===== src/rtl/inst_fetch.sv =====
// inst_fetch: instruction fetch stage feeding the decoder.
// Issues in-order word reads, buffers responses in a small FIFO and
// flushes wrong-path fetches on J/JAL/JR redirects from the decoder.
// Optional feature macro: FETCH_PERF_CNT_EN (redirect / stall counters).
`ifndef WORD_BITS
`define WORD_BITS 32
`endif
`ifndef INST_BITS
`define INST_BITS 32
`endif

module inst_fetch #(
  parameter logic [`WORD_BITS-1:0] RESET_PC   = '0,
  parameter int                    FIFO_DEPTH = 2
) (
  input  logic                  clk,
  input  logic                  rst,
  output logic [`WORD_BITS-1:0] o_imem_addr,
  output logic                  o_imem_req,
  input  logic                  i_imem_ack,
  input  logic [`INST_BITS-1:0] i_imem_rdata,
  input  logic                  i_imem_rvalid,
  output logic [`INST_BITS-1:0] o_inst,
  output logic                  o_inst_valid,
  output logic [`WORD_BITS-1:0] o_pc,
  input  logic                  i_stall,
  input  logic [`WORD_BITS-1:0] i_j_addr,
  input  logic                  i_j_addr_valid,
  input  logic [`WORD_BITS-1:0] i_jal_addr,
  input  logic                  i_jal_addr_valid,
  input  logic                  i_jr,
  input  logic [`WORD_BITS-1:0] i_jr_addr
`ifdef FETCH_PERF_CNT_EN
  ,
  output logic [31:0]           o_perf_redirects,
  output logic [31:0]           o_perf_stall_cycles
`endif
);
  localparam int W  = `WORD_BITS;
  localparam int IW = `INST_BITS;
  localparam int PW = $clog2(FIFO_DEPTH);
  localparam int CW = $clog2(FIFO_DEPTH + 1);
  localparam logic [CW:0] DEPTH = (CW+1)'(FIFO_DEPTH);

  typedef enum logic [1:0] {S_RESET, S_RUN, S_DRAIN} state_t;

  state_t         state, state_nxt;
  logic [W-1:0]   fetch_pc;
  logic [W-1:0]   aq_mem [FIFO_DEPTH];   // addresses of issued requests, in order
  logic [PW-1:0]  aq_wr, aq_rd;
  logic [CW-1:0]  outstanding;
  logic [W-1:0]   fq_pc   [FIFO_DEPTH];
  logic [IW-1:0]  fq_inst [FIFO_DEPTH];
  logic [PW-1:0]  fq_wr, fq_rd;
  logic [CW-1:0]  fq_cnt;
  logic [CW-1:0]  drop_cnt, drop_nxt;
  logic [CW:0]    in_use;
  logic           issue, resp, push, pop, redirect;
  logic [W-1:0]   target;

  // Head presentation, redirect detection and issue credit.
  always_comb begin
    o_inst_valid = (fq_cnt != '0);
    o_inst       = o_inst_valid ? fq_inst[fq_rd] : '0;
    o_pc         = o_inst_valid ? fq_pc[fq_rd]   : '0;
    redirect     = o_inst_valid && !i_stall && (i_jr || i_jal_addr_valid || i_j_addr_valid);
    pop          = o_inst_valid && !i_stall;
    in_use       = {1'b0, outstanding} + {1'b0, fq_cnt};
    // Gated by rst so the request is low throughout reset.
    o_imem_req   = rst && (in_use < DEPTH) && !redirect;
    o_imem_addr  = fetch_pc;
    issue        = o_imem_req && i_imem_ack;
    // A response with nothing outstanding is a protocol error and is ignored.
    resp         = i_imem_rvalid && (outstanding != '0);
    push         = resp && (state != S_DRAIN);
  end

  // Redirect target: jr beats jal beats j.
  always_comb begin
    target = i_j_addr;
    if (i_jr)                  target = i_jr_addr;
    else if (i_jal_addr_valid) target = i_jal_addr;
  end

  // Stale-response count: on redirect, everything still in flight after this
  // cycle's response becomes wrong-path.
  always_comb begin
    drop_nxt = drop_cnt;
    if (redirect)                        drop_nxt = outstanding - CW'(resp);
    else if (resp && state == S_DRAIN)   drop_nxt = drop_cnt - CW'(1);
  end

  // FSM next state: DRAIN while stale responses remain.
  always_comb begin
    state_nxt = S_RUN;
    if (drop_nxt != '0) state_nxt = S_DRAIN;
  end

  // FSM state register.
  always_ff @(posedge clk) begin
    if (!rst) state <= S_RESET;
    else      state <= state_nxt;
  end

  // Control registers: PC, pointers and counters.
  always_ff @(posedge clk) begin
    if (!rst) begin
      fetch_pc    <= RESET_PC;
      aq_wr       <= '0;
      aq_rd       <= '0;
      outstanding <= '0;
      fq_wr       <= '0;
      fq_rd       <= '0;
      fq_cnt      <= '0;
      drop_cnt    <= '0;
    end else begin
      drop_cnt    <= drop_nxt;
      outstanding <= outstanding + CW'(issue) - CW'(resp);
      if (redirect)   fetch_pc <= target;
      else if (issue) fetch_pc <= fetch_pc + W'(1);
      if (issue) aq_wr <= aq_wr + PW'(1);
      if (resp)  aq_rd <= aq_rd + PW'(1);
      if (redirect) begin
        // Drops this cycle's push as well.
        fq_wr  <= '0;
        fq_rd  <= '0;
        fq_cnt <= '0;
      end else begin
        if (push) fq_wr <= fq_wr + PW'(1);
        if (pop)  fq_rd <= fq_rd + PW'(1);
        fq_cnt <= fq_cnt + CW'(push) - CW'(pop);
      end
    end
  end

  // Storage arrays; contents are qualified by the pointers/counts above.
  always_ff @(posedge clk) begin
    if (issue) aq_mem[aq_wr] <= fetch_pc;
    if (push) begin
      fq_pc[fq_wr]   <= aq_mem[aq_rd];
      fq_inst[fq_wr] <= i_imem_rdata;
    end
  end

`ifdef FETCH_PERF_CNT_EN
  // Saturating performance counters.
  always_ff @(posedge clk) begin
    if (!rst) begin
      o_perf_redirects    <= '0;
      o_perf_stall_cycles <= '0;
    end else begin
      if (redirect && (o_perf_redirects != '1))
        o_perf_redirects <= o_perf_redirects + 32'd1;
      if (o_inst_valid && i_stall && (o_perf_stall_cycles != '1))
        o_perf_stall_cycles <= o_perf_stall_cycles + 32'd1;
    end
  end
`endif

endmodule


===== config.mk =====
export PLATFORM = asap7
export DESIGN_NAME = inst_fetch
export DESIGN_NICKNAME = d
export VERILOG_FILES = /design/src/rtl/inst_fetch.sv
export SDC_FILE = /design/constraint.sdc
export NUM_CORES = 1
export LEC_CHECK = 0
export ABC_AREA = 1
export BUFFER_PORTS_ARGS = -buffer_cell BUFx2_ASAP7_75t_R
export CORE_ASPECT_RATIO = 0.8
export CORE_MARGIN = 2
export CORE_UTILIZATION = 55
export CORNER = BC
export DETAILED_ROUTE_END_ITERATION = 7
export PLACE_DENSITY = 0.85
export SETUP_SLACK_MARGIN = 40.0
export SLEW_MARGIN = 0
export SYNTH_ARGS = -nofsm -noshare
export SYNTH_HDL_FRONTEND = slang
export SYNTH_SLANG_ARGS = --single-unit

===== constraint.sdc =====
# times in ps, capacitances in fF
create_clock -name clk -period 690 [get_ports clk]
set_clock_uncertainty 5 [all_clocks]
set_input_delay 0 -clock clk [delete_from_list [all_inputs] [get_ports clk]]
set_output_delay 0 -clock clk [all_outputs]
set_load 2 [all_outputs]

---- Word level (Yosys, flattened, before mapping) ----
Memories as Yosys holds them, arrays and structs flattened. A register that Yosys moved wholly into a read port is not among the register bits.
Cells that the tools add are included.
storage, ports and cells
  bits in writable memories ............... 192
  memories kept ........................... 3
  output and inout bits ................... 98
  bits in registers ....................... 44
  word-level logic and storage cells ...... 64
memory list
  name     depth  width  rd ports  clocked after Yosys merged registers in  wr ports  line  RTL
  aq_mem   2      32     1         1                                        1         49    logic [W-1:0] aq_mem [FIFO_DEPTH];
  fq_inst  2      32     1         1                                        1         53    logic [IW-1:0] fq_inst [FIFO_DEPTH];
  fq_pc    2      32     1         1                                        1         52    logic [W-1:0] fq_pc [FIFO_DEPTH];
cells by class
  mux-type cells .......................... 19
  bitwise operators ....................... 1
  $lt $le $gt $ge ......................... 1
  reduce and logical (&&, ||, !) cells .... 17
  equality and inequality tests ........... 2
  add/sub/neg operators ................... 12
operators by type and width
  cell                     count
  $mux W32                 6
  $add A32 B1 Y32 const B  1
  $mux W1                  10
  $logic_and A1 B1 Y1      8
  $reduce_bool A2 Y1       4
  $mux W2                  3
  $sub A2 B1 Y2            3
  $add A1 B1 Y1 const B    4
  $add A2 B1 Y2            2
  $add A2 B2 Y3            1
  $lt A3 B2 Y1 const B     1
  $eq A2 B2 Y1 const B     1
  $logic_not A1 Y1         2
  $logic_or A1 B1 Y1       2
  $ne A2 B2 Y1 const B     1
  $reduce_or A2 Y1         1
  $sub A2 B1 Y2 const B    1
  $not A1 Y1               1

---- Logic depth before layout (Yosys ltp) ----
Gate-level depths: netlist (run 1).
  word-level depth ........................ 8
  depth in mapped cells ................... 11
  depth with buffers taken out ............ 9

---- Worst setup path before layout (run 1) ----
No wires, ideal clock.
  kind .................................... register to register
  start point ............................. register fq_cnt[0]
  end point ............................... memory aq_mem[1][23] in the netlist's numbering
  arrival ................................. 213.3 ps
  slack ................................... 456.6 ps
  library setup time ...................... 15.1 ps
  required time ........................... 669.9 ps
  period minus slack after synthesis ...... 233.4 ps
  cell stages (with the launch flop) ...... 12
  cell sequence ........................... DFFHQNx1 -> AND2x2 -> NOR2x2 -> NAND2x2 -> AND3x1 -> BUFx6f -> INVx3 -> OR2x6 -> BUFx12f -> BUFx12f -> NAND2x1 -> OA21x2
on the way
  word-level cells in the longest chain between the ends .. 8
  elaborated cells between the ends (all ways) .. 11
  classes of those cells .................. 1 x add/sub; 1 x order compare; 2 x mux; 7 x reduce/logical
ends and longest elaborated chain
  item                                                                   line  RTL
  start, declared                                                        55    logic [CW-1:0] fq_cnt;
  start signal, assigned                                                 131   fq_cnt <= fq_cnt + CW'(push) - CW'(pop);
  parallel branches: the longest is 4 deep, another holds $add A2 B2 Y3  n/a
  $logic_and A1 B1 Y1 *                                                  70    o_imem_req = rst && (in_use < DEPTH) && !redirect;
  $logic_and A1 B1 Y1 *                                                  72    issue = o_imem_req && i_imem_ack;
  $mux W1 *                                                              138   if (issue) aq_mem[aq_wr] <= fetch_pc;
  $mux W1 (implied by the code) *                                        138
  end, declared                                                          49
Every way passes the cells marked *.

---- Worst setup path in the final report (run 1) ----
  start point ............................. register fq_cnt[0]
  end point ............................... register fetch_pc[24], in the netlist o_imem_addr[24]
on the way
  word-level cells in the longest chain between the ends .. 7
  elaborated cells between the ends (all ways) .. 11
  classes of those cells .................. 1 x add/sub; 1 x order compare; 1 x mux; 8 x reduce/logical
ends and longest elaborated chain
  item                                                                   line  RTL
  parallel branches: the longest is 7 deep, another holds $add A2 B2 Y3  n/a
  end signal, assigned                                                   119   if (redirect) fetch_pc <= target;
  end signal, assigned                                                   120   else if (issue) fetch_pc <= fetch_pc + W'(1);
  end, declared                                                          48    logic [W-1:0] fetch_pc;
Several ways; the timed one is not identified.
A chain may end at the register's enable or synchronous reset.

==> summary.md, run 1 <==
| Metric | Value |
|---|---|
| Max Freq | `1.92 GHz` |
| Period utilization | `75.4%` |
| Vias | `15,700` |
| Setup WS pre-CTS | `213 ps` |
| First-pass GRT wire length | `7110 µm` |
| Total track usage | `10.9%` |
| Yosys cell types | `33` |
| Vias per cell | `6.96` |
| M2 Wirelength | `1660 µm` |
| DRC | `0` |
| WL per Instance | `2.16 µm` |
| Die height | `20.2 µm` |
| Slowest-stage cell, CP | `AOI21x1` |
| Cells after DPL | `1,753` |
| Worst-Margin Slew | `253 ps` |
| Overall Power | `2.91 mW` |
| Initial drt markers | `322` |
| CTS max path bufs | `3` |
| Critical path class | `flip-flop to flip-flop` |
| CP Capture Type | `flip-flop` |
| Clk pwr share | `14.4%` |
| Switching part of the total | `34.6%` |
| Ports | `234` |
| Final Util | `72.4%` |
| Setup TNS | `0 ps` |
| M3 Routed Length | `2340 µm` |
| Hold WC Path Type | `primary input to flip-flop` |
| Htree depth | `1` |
| Vias in the first global route | `13,900` |
| Synthesized area | `181 µm²` |
| WP data arrival | `587 ps` |
| Largest net degree at the start of global routing | `129` |
| Internal power | `1.90 mW` |
| Worst vdd ir | `5.33 mV` |
| Fin. Hold Viols | `0` |
| Mapped Cells | `1,502` |
| Inserted Diodes | `0` |
| Sequential share of power | `40.0%` |
| Unrepaired setup endpoints after global routing | `false` |
| Max Slew Vio Count | `0` |
| Post-route ant nets | `0` |
| CTS Root Cell | `BUFx4` |
| Commonest non-fill, non-tap cell in the layout | `BUFx2` |
| Worst Path Required | `757 ps` |
| Detail Placement HPWL | `2850 µm` |
| GP Congestion | `0.589` |
| Core area | `322 µm²` |
| Wire length on M4 | `712 µm` |
| Ys Warns | `1` |
| IO buf count | `233` |
| TritonRoute pass-1 iters | `4` |
| Worst path max stage delay | `97 ps` |
| Cell Pwr Density | `12,500 mW/mm²` |
| Status | `complete, no violations` |
| Layout fillers | `1,422` |
| Crit-path max FO | `42` |
| Final setup fails | `0` |
| Most frequent cells in the layout | `699 x BUFx2, 236 x DFFHQNx1, 233 x NOR2x1, 223 x AO21x1, 187 x NAND2x1` |
| Combinational power share | `45.6%` |
| Startpoint types | `flip-flop` |
| Worst slew margin | `21.1%` |
| Grt ovf | `0` |
| NetSw | `1.01 mW` |
| CTS tree | `done` |
| Avg Inst Size Synth | `0.120 µm²` |
| Rows | `59` |
| CP most frequent cell | `BUFx2` |
| Starting density of the core | `56.1%` |
| Register area share after synthesis | `38.4%` |
| Top_reg_cell synth | `DFFHQNx1` |
| Seq cells post-synth | `238` |
| Asr flop ratio synth | `0%` |
| Clk sinks | `238` |
| Area of the multi-input gates | `95.8 µm²` |
| Layout Cells excl Fill | `2,253` |
| Fin Hold WS | `0.796 ps` |
| Die Span X | `24.3 µm` |
| Placed cell areas | `193 µm²` |
| Net Count, Synth | `1,638` |
| Share of cells above drive strength 1 | `46.7%` |
| Static Leak | `145 nW` |
| Worst skew pair latency | `76 ps` |
| Die area | `490 µm²` |
| Final nets | `2,251` |
| Worst-path clk slew | `13 ps` |
| Max Cap Viol | `0` |
| Reg area | `69.4 µm²` |
| Total wire length | `4870 µm` |
| CP Cell Sequence | `AND2x2 > NOR2x2 > NAND2x2 > INVx2 > AOI21x1 > INVx1 > OA21x2 > BUFx2 > NAND2x1 > BUFx2 > AOI21x1 > BUFx2` |
| Area growth syn-to-layout | `29.0%` |
| Final instance area | `233 µm²` |
| Total CTS buffers | `27` |
| Tmin final | `520 ps` |
| Final setup margin | `170 ps` |
logic make-up after synthesis:
logic type | share of synthesized area, %
flops | 38.4
compound gates | 27.6
buf+inv | 8.50
simple gates | 24.7
xor+xnor | 0.711
timing repair:
| action | in CTS | in global routing |
|---|---|---|
| setup buffers | 0 | 0 |
| resized for setup | 0 | 0 |
| setup endpoints to repair | 0 | 0 |
| hold endpoints to repair | 110 | 28 |
| hold buffers | 363 | 87 |
critical path: cells and delay by family, from the launching register on:
kind,cells,cell delay [ps]
DFF,1,47
buffers and inverters,5,206
and+or+nand+nor,4,111
AOI/OAI and AO/OA,3,134
registers in the layout, indices dropped and copies added, names as in the netlist, named ones only:
name         flops
outstanding      2
fq_inst         64
aq_wr            1
drop_cnt         2
fq_pc           64
o_imem_addr     32
fq_wr            1
aq_mem          64
aq_rd            1
state            2
fq_cnt           2
fq_rd            1
final timing paths:
check,cells after the start,endpoint,from,slack [ps]
max,12,o_imem_addr[24]$_SDFFE_PN0P_,fq_cnt[0]$_SDFF_PP0_,170
min,8,o_imem_addr[27]$_SDFFE_PN0P_,i_jal_addr[27],0.8
max reg2reg,12,o_imem_addr[24]$_SDFFE_PN0P_,fq_cnt[0]$_SDFF_PP0_,170
min reg2reg,2,aq_mem[0][29]$_DFFE_PP_,aq_mem[0][29]$_DFFE_PP_,40
cell usage after synthesis (2+ instances only):
cell	instances	area share (%)
INVx2	2	0.065
NAND3x1	5	0.44
AND2x2	44	2.1
AOI21x1	49	3.2
NOR2x1	234	11
INVx1	151	3.7
OA211x2	70	4.5
NAND2x2	2	0.16
AO21x1	223	11
BUFx3	5	0.24
BUFx12f	3	0.44
OAI21x1	23	1.5
NOR3x1	2	0.18
AOI22x1	6	0.48
AOI211x1	3	0.29
DFFHQNx1	238	38
OR3x1	4	0.19
BUFx2	97	3.9
OR2x2	9	0.44
NAND2x1	187	9.1
AND3x1	11	0.53
XOR2x2	6	0.53
XNOR2x2	2	0.18
OA21x2	117	6.6
area by class of cell:
cell class | count | area share, %
Sequential cell | 238 | 29.8
Clock buffer | 47 | 2.78
Inverter | 154 | 2.92
Clock inverter | 2 | 0.0814
Timing Repair Buffer | 691 | 21.8
Tap cell | 118 | 1.48
Multi-Input combinational cell | 1003 | 41.1
power by group through the flow:
stage / registers (mW) / logic (mW) / clock network [mW]
detailed placement: 1.17 / 1.14 / 0
CTS: 1.15 / 1.26 / 0.418
global route: 1.17 / 1.38 / 0.437
finish: 1.16 / 1.33 / 0.418
global placement: 1.17 / 1.12 / 0
floorplan: 1.12 / 0.989 / 0
routing by layer:
layer  GRT usage, %  part of all wire (%)  up-vias
M1                -                     -     6090
M2             23.7                    34     8233
M3             22.0                    48     1178
M4             5.45                    15      180
M5             1.91                   3.2        2
M6                0                 0.041        0
M7                0                     0        -
No activity file was read; power rests on OpenSTA's default activity.
==> run 2, diff against run 1 <==
==> constraint.sdc (replaced) <==
# times in ps, capacitances in fF
create_clock -name clk -period 515 [get_ports clk]
set_clock_uncertainty 5 [all_clocks]
set_input_delay 0 -clock clk [delete_from_list [all_inputs] [get_ports clk]]
set_output_delay 0 -clock clk [all_outputs]
set_load 2 [all_outputs]
==> run 2 against run 1 <==
Effect of this change:
- die area is the same
- first-iteration DRC count grew 15%
- global-route usage grew 0.14 points
- fmax grew 30%
- power grew 33%
- via count shrank 0.97%
- largest cell class unchanged
==> summary.md, run 2 (same netlist as run 1, synthesis figures left out) <==
| Metric | Value |
|---|---|
| Clk sinks | `238 (unchanged)` |
| R2R Setup Slk | `114 ps (was 170 ps)` |
| CP Capture Type | `flip-flop (unchanged)` |
| Commonest non-fill, non-tap cell in the layout | `BUFx2 (unchanged)` |
| Worst slew margin | `19.0% (was 21.1%)` |
| Share of cells above drive strength 1 | `46.8% (was 46.7%)` |
| Worst vdd ir | `6.76 mV (was 5.33 mV)` |
| Worst-path clk slew | `12 ps (was 13 ps)` |
| Setup WS pre-CTS | `148 ps (was 213 ps)` |
| Most frequent cells in the layout | `695 x BUFx2, 236 x DFFHQNx1, 233 x NOR2x1, 223 x AO21x1, 187 x NAND2x1 (was 699 x BUFx2, 236 x DFFHQNx1, 233 x NOR2x1, 223 x AO21x1, 187 x NAND2x1)` |
| Regs by FF count | `aq_mem: 64 flops, fq_inst: 64 flops, fq_pc: 64 flops (unchanged)` |
| First-pass GRT wire length | `7200 µm (was 7110 µm)` |
| Grt ovf | `0 (unchanged)` |
| Inserted Diodes | `0 (unchanged)` |
| Max Freq | `2.49 GHz (was 1.92 GHz)` |
| Hold depth | `8 (unchanged)` |
| Setup bufs post-CTS | `0 (unchanged)` |
| Static Leak | `146 nW (was 145 nW)` |
| Final nets | `2,256 (was 2,251)` |
| Tmin final | `401 ps (was 520 ps)` |
| Detail Placement HPWL | `2940 µm (was 2850 µm)` |
| CTS Root Cell | `BUFx4 (unchanged)` |
| Hold_buf cts | `363 (unchanged)` |
| Unrepaired setup endpoints after global routing | `false (unchanged)` |
| Reg area | `69.4 µm² (unchanged)` |
| Rows | `59 (unchanged)` |
| Ports | `234 (unchanged)` |
| Critical path class | `flip-flop to flip-flop (unchanged)` |
| Final setup fails | `0 (unchanged)` |
| Vias per cell | `6.89 (was 6.96)` |
| Startpoint types | `flip-flop (unchanged)` |
| Final setup margin | `114 ps (was 170 ps)` |
| Final Util | `72.5% (was 72.4%)` |
| Setup TNS | `0 ps (unchanged)` |
| Area growth syn-to-layout | `29.2% (was 29.0%)` |
| Die Span X | `24.3 µm (unchanged)` |
| Largest net degree at the start of global routing | `81 (was 129)` |
| Area of the multi-input gates | `95.8 µm² (unchanged)` |
| Total CTS buffers | `27 (unchanged)` |
| Initial drt markers | `370 (was 322)` |
| Core area | `322 µm² (unchanged)` |
| Hold WC Path Type | `primary input to flip-flop (unchanged)` |
| Post_cts resized | `0 (unchanged)` |
| Die area | `490 µm² (unchanged)` |
| GP Congestion | `0.575 (was 0.589)` |
| Layout fillers | `1,360 (was 1,422)` |
| Die height | `20.2 µm (unchanged)` |
| IO buf count | `233 (unchanged)` |
| Worst Path Required | `579 ps (was 757 ps)` |
| Vias in the first global route | `13,800 (was 13,900)` |
| Htree depth | `1 (unchanged)` |
| Post-route ant nets | `0 (unchanged)` |
| Fin Hold WS | `2.60 ps (was 0.796 ps)` |
| Max Cap Viol | `0 (unchanged)` |
| Fin. Hold Viols | `0 (unchanged)` |
| Starting density of the core | `56.1% (unchanged)` |
| WL per Instance | `2.14 µm (was 2.16 µm)` |
| CTS max path bufs | `3 (unchanged)` |
| Cell Pwr Density | `16,600 mW/mm² (was 12,500 mW/mm²)` |
| Max Slew Vio Count | `0 (unchanged)` |
| Vias | `15,500 (was 15,700)` |
| Cells on worst reg2reg path | `13 (was 12)` |
| Overall Power | `3.87 mW (was 2.91 mW)` |
| Total wire length | `4830 µm (was 4870 µm)` |
| Worst-Margin Slew | `259 ps (was 253 ps)` |
| Status | `complete, no violations (unchanged)` |
| Total track usage | `11.0% (was 10.9%)` |
| TritonRoute pass-1 iters | `4 (unchanged)` |
| Worst skew pair latency | `75 ps (was 76 ps)` |
| DRC | `0 (unchanged)` |
| Period utilization | `77.8% (was 75.4%)` |
| Crit-path max FO | `43 (was 42)` |
| CTS tree | `done (unchanged)` |
| WP data arrival | `465 ps (was 587 ps)` |
## run 2: changes by cell type in the layout (fill, tap and decap cells not counted), sizes merged
cell,before,now
BUF,738,740
## run 2: final cells by class
cell class	count	area share, %
inverter	154	2.91
sequential	238	29.8
tap	118	1.47
clock buffer	44	2.61
timing repair buffer	696	22.1
multi-input combinational	1003	41.1
clock inverter	2	0.0938
## run 2: report_power, final
| part | internal, mW | total, mW | switching, mW |
|---|---|---|---|
| Combinational | 0.973 | 1.79 | 0.814 |
| Sequential | 1.26 | 1.54 | 0.282 |
| Clock | 0.289 | 0.538 | 0.248 |
| Total | 2.52 | 3.87 | 1.35 |
## run 2: worst max-delay path, cell delays in order (launching register included)
cell	delay, ps
DFFHQNx1	47
AND2x2	23
NOR2x2	11
NAND2x2	64
INVx2	17
AOI21x1	13
BUFx3	52
INVx1	63
OA21x2	28
BUFx2	14
NAND2x1	8
BUFx2	16
AOI21x1	6
BUFx2	19
## run 2: through the flow
stage,std cells,area [µm²]
6_report,2255,233
5_1_grt,2255,233
4_1_cts,2168,227
3_5_place_dp,1759,194
3_3_place_gp,1757,194
2_1_floorplan,1502,181
## run 2: layer usage
layer | vias to the layer above | wire length (µm) | track usage, %
M1 | 6097 | - | -
M2 | 8040 | 1620 | 24.3
M3 | 1203 | 2290 | 21.9
M4 | 187 | 738 | 5.83
M5 | 2 | 170 | 1.80
M6 | 2 | 0 | 0
M7 | - | 2 | 0
## run 2: path summary, 6_finish.rpt
path	startpoint	endpoint
max	fq_cnt[0]$_SDFF_PP0_	o_imem_addr[23]$_SDFFE_PN0P_
min	i_j_addr[12]	o_imem_addr[12]$_SDFFE_PN0P_
max reg2reg	fq_cnt[0]$_SDFF_PP0_	o_imem_addr[23]$_SDFFE_PN0P_
min reg2reg	aq_mem[0][26]$_DFFE_PP_	aq_mem[0][26]$_DFFE_PP_
==> run 3, diff against run 2 <==
--- a/config.mk
+++ b/config.mk
@@ -5,14 +5,14 @@
 export SDC_FILE = /design/constraint.sdc
 export NUM_CORES = 1
 export LEC_CHECK = 0
-export ABC_AREA = 1
+export ABC_AREA = 0
 export BUFFER_PORTS_ARGS = -buffer_cell BUFx2_ASAP7_75t_R
 export CORE_ASPECT_RATIO = 0.8
 export CORE_MARGIN = 2
 export CORE_UTILIZATION = 55
 export CORNER = BC
 export DETAILED_ROUTE_END_ITERATION = 7
-export PLACE_DENSITY = 0.85
+export PLACE_DENSITY = 0.86
 export SETUP_SLACK_MARGIN = 40.0
 export SLEW_MARGIN = 0
 export SYNTH_ARGS = -nofsm -noshare
==> constraint.sdc (replaced) <==
# times in ps, capacitances in fF
create_clock -name clk -period 370 [get_ports clk]
set_clock_uncertainty 5 [all_clocks]
set_input_delay 0 -clock clk [delete_from_list [all_inputs] [get_ports clk]]
set_output_delay 0 -clock clk [all_outputs]
set_load 2 [all_outputs]
==> run 3 against run 2 <==
Effect of this change:
- sequential cell count stayed put
- cell area fell by 3.1%
- cell count down 4.5%
- first-iteration DRC count increased by 18%
- critical path depth shrank 9
- global-route usage up 0.25 points
- clock power is 44% higher
- count of clock-buffer cells in the layout is 1 lower
- non-clock buffer count down 17
- sequential share of layout area rose by 0.96 points
- critical endpoint is now o_inst[4]
- highest routed layer is now M6
==> summary.md, run 3 <==
| Metric | Value |
|---|---|
| Mapped Cells | `1,421 (was 1,502)` |
| Total CTS buffers | `27 (unchanged)` |
| Inserted Diodes | `0 (unchanged)` |
| Asr flop ratio synth | `0% (unchanged)` |
| Placed cell areas | `188 µm² (was 194 µm²)` |
| Static Leak | `146 nW (about the same)` |
| Fin Hold WS | `4.00 ps (was 2.60 ps)` |
| Worst Path Required | `365 ps (was 579 ps)` |
| Commonest non-fill, non-tap cell in the layout | `BUFx2 (unchanged)` |
| TritonRoute pass-1 iters | `4 (unchanged)` |
| Regs by FF count | `aq_mem: 64 flops, fq_inst: 64 flops, fq_pc: 64 flops (unchanged)` |
| Setup bufs post-CTS | `0 (unchanged)` |
| Top cells by area, synth | `DFFHQNx1 40%, NAND2x1 11%, OA21x2 8.4% (was DFFHQNx1 38%, NOR2x1 11%, AO21x1 11%)` |
| Tmin final | `304 ps` |
| Overall Power | `3.33 mW (was 3.87 mW)` |
| Worst skew pair latency | `73 ps (was 75 ps)` |
| DRC | `0 (unchanged)` |
| Total track usage | `11.3% (was 11.0%)` |
| M2 Wirelength | `1600 µm (was 1620 µm)` |
| Final nets | `2,157 (was 2,256)` |
| Share of cells above drive strength 1 | `52.1% (was 46.8%)` |
| Final setup fails | `0 (unchanged)` |
| Die height | `19.9 µm (was 20.2 µm)` |
| Unrepaired setup endpoints after global routing | `false (unchanged)` |
| Hold_buf cts | `350 (was 363)` |
| CP Capture Type | `output port (was flip-flop)` |
| Initial drt markers | `438 (was 370)` |
| Largest net degree at the start of global routing | `61 (was 81)` |
| First-pass GRT wire length | `7050 µm (was 7200 µm)` |
| Synthesized area | `174 µm² (was 181 µm²)` |
| Post-route ant nets | `0 (unchanged)` |
| Reg2Reg Launch Point | `fq_cnt[1]$_SDFF_PP0_ (was fq_cnt[0]$_SDFF_PP0_)` |
| Hold_sp | `i_jal_addr[24] (was i_j_addr[12])` |
| Worst slew margin | `53.2% (was 19.0%)` |
| WL per Instance | `2.27 µm (was 2.14 µm)` |
| Hold EP | `o_imem_addr[24]$_SDFFE_PN0P_ (was o_imem_addr[12]$_SDFFE_PN0P_)` |
| Top_reg_cell synth | `DFFHQNx1 (unchanged)` |
| Core area | `310 µm² (was 322 µm²)` |
| Worst-path clk slew | `13 ps (was 12 ps)` |
| Clk sinks | `238 (unchanged)` |
| Cell Pwr Density | `14,700 mW/mm² (was 16,600 mW/mm²)` |
| Ys Warns | `1 (unchanged)` |
| Final instance area | `226 µm² (was 233 µm²)` |
| Most instantiated cells after synthesis | `238 x DFFHQNx1, 215 x NAND2x1, 151 x INVx1 (was 238 x DFFHQNx1, 234 x NOR2x1, 223 x AO21x1)` |
| Hold WC Path Type | `primary input to flip-flop (unchanged)` |
| Ports | `234 (unchanged)` |
| IO buf count | `233 (unchanged)` |
| Most frequent cell after synthesis | `DFFHQNx1 (unchanged)` |
| Net Count, Synth | `1,557 (was 1,638)` |
| Worst-Margin Slew | `150 ps (was 259 ps)` |
| CTS max path bufs | `3 (unchanged)` |
| Starting density of the core | `56.1% (about the same)` |
| Max Cap Viol | `0 (unchanged)` |
| Status | `complete, no violations (unchanged)` |
| Vias | `15,500 (about the same)` |
| Critical path class | `flip-flop to output port (was flip-flop to flip-flop)` |
| Cells on worst reg2reg path | `6 (was 13)` |
| Top cell type by total area after synthesis | `DFFHQNx1 (unchanged)` |
| Max Slew Vio Count | `0 (unchanged)` |
| Setup TNS | `0 ps (unchanged)` |
| Htree depth | `1 (unchanged)` |
| Rows | `58 (was 59)` |
| Worst vdd ir | `5.44 mV (was 6.76 mV)` |
| Register area share after synthesis | `40.0% (was 38.4%)` |
| Seq cells post-synth | `238 (unchanged)` |
| Vias in the first global route | `13,500 (was 13,800)` |
| Wire length on M4 | `751 µm (was 738 µm)` |
| M3 Routed Length | `2340 µm (was 2290 µm)` |
| WP data arrival | `299 ps (was 465 ps)` |
| Fin. Hold Viols | `0 (unchanged)` |
| Most frequent cells in the layout | `667 x BUFx2, 236 x DFFHQNx1, 214 x NAND2x1, 151 x INVx1, 150 x AO21x1 (was 695 x BUFx2, 236 x DFFHQNx1, 233 x NOR2x1, 223 x AO21x1, 187 x NAND2x1)` |
| Area growth syn-to-layout | `30.2% (was 29.2%)` |
| Die Span X | `23.9 µm (was 24.3 µm)` |
| Hold depth | `8 (unchanged)` |
| R2R Setup Slk | `89 ps (was 114 ps)` |
| Detail Placement HPWL | `2860 µm (was 2940 µm)` |
| Grt ovf | `0 (unchanged)` |
| Period utilization | `82.2%` |
| Post_cts resized | `0 (unchanged)` |
| Startpoint types | `flip-flop (unchanged)` |
| CTS tree | `done (unchanged)` |
| Synth top area share | `40.0% (was 38.4%)` |
| Die area | `475 µm² (was 490 µm²)` |
| Avg Inst Size Synth | `0.122 µm² (was 0.120 µm²)` |
| Total wire length | `4880 µm (was 4830 µm)` |
| GP Congestion | `0.616 (was 0.575)` |
| Max Freq | `3.29 GHz` |
| Crit-path max FO | `38 (was 43)` |
| CTS Root Cell | `BUFx4 (unchanged)` |
| RR Endpoint | `aq_mem[0][22]$_DFFE_PP_ (was o_imem_addr[23]$_SDFFE_PN0P_)` |
| Vias per cell | `7.21 (was 6.89)` |
| Yosys cell types | `32 (was 33)` |
run 3: logic make-up (layout without fill, tap and decap cells):
kind of cell	count (synthesis)	after routing	share of synthesized area, %
AOI/OAI and AO/OA	422	422	24.8
xor gates and xnor gates	15	15	1.40
buffers and inverters	259	875	8.52
DFF	238	238	40.0
and+or+nand+nor	487	487	25.3
run 3: routing by layer:
layer,global-route usage (%),up-vias,share of wire [%]
M3,23.0,1376,48
M1,-,5913,-
M6,0,0,0.041
M7,0,-,0
M2,24.5,8028,33
M4,5.12,197,15
M5,2.20,2,3.7
run 3: layout make-up:
type                       instances  area [µm²]
sequential                       238        69.4
timing repair buffer             679        50.3
multi-input combinational        924        89.6
clock buffer                      43        6.37
inverter                         151        6.60
tap                              116        3.38
fill                            1258        83.5
clock inverter                     2       0.394
run 3: worst max path at each step:
stage / start / to / slack, ps
6_report: fq_cnt[1]$_SDFF_PP0_ / o_inst[4] / 66
5_1_grt: fq_cnt[1]$_SDFF_PP0_ / o_pc[5] / 52
4_1_cts: fq_cnt[1]$_SDFF_PP0_ / o_pc[5] / 64
3_5_place_dp: fq_cnt[1]$_SDFF_PP0_ / aq_mem[0][4]$_DFFE_PP_ / 104
3_3_place_gp: fq_cnt[1]$_SDFF_PP0_ / aq_mem[0][20]$_DFFE_PP_ / 109
2_1_floorplan: o_imem_addr[0]$_SDFFE_PN0P_ / o_imem_addr[30]$_SDFFE_PN0P_ / 148
run 3: stage by stage:
step,setup WS (ps),cells,util (%)
final,65.8,2153,73.0
after global routing,51.9,2153,73.0
after CTS,64.0,2077,71.2
after detailed placement,104,1682,60.8
after global placement,109,1682,60.8
after floorplan,148,1421,-
run 3: power breakdown:
part | switching [mW] | internal [mW]
Combinational | 0.377 | 0.571
Sequential | 0.197 | 1.41
Clock | 0.348 | 0.430
run 3: worst max-delay path: stages (launching register included):
cell      delay (ps)
DFFHQNx1          55
NAND2x1           63
BUFx3             49
OA211x2           27
BUFx2             16
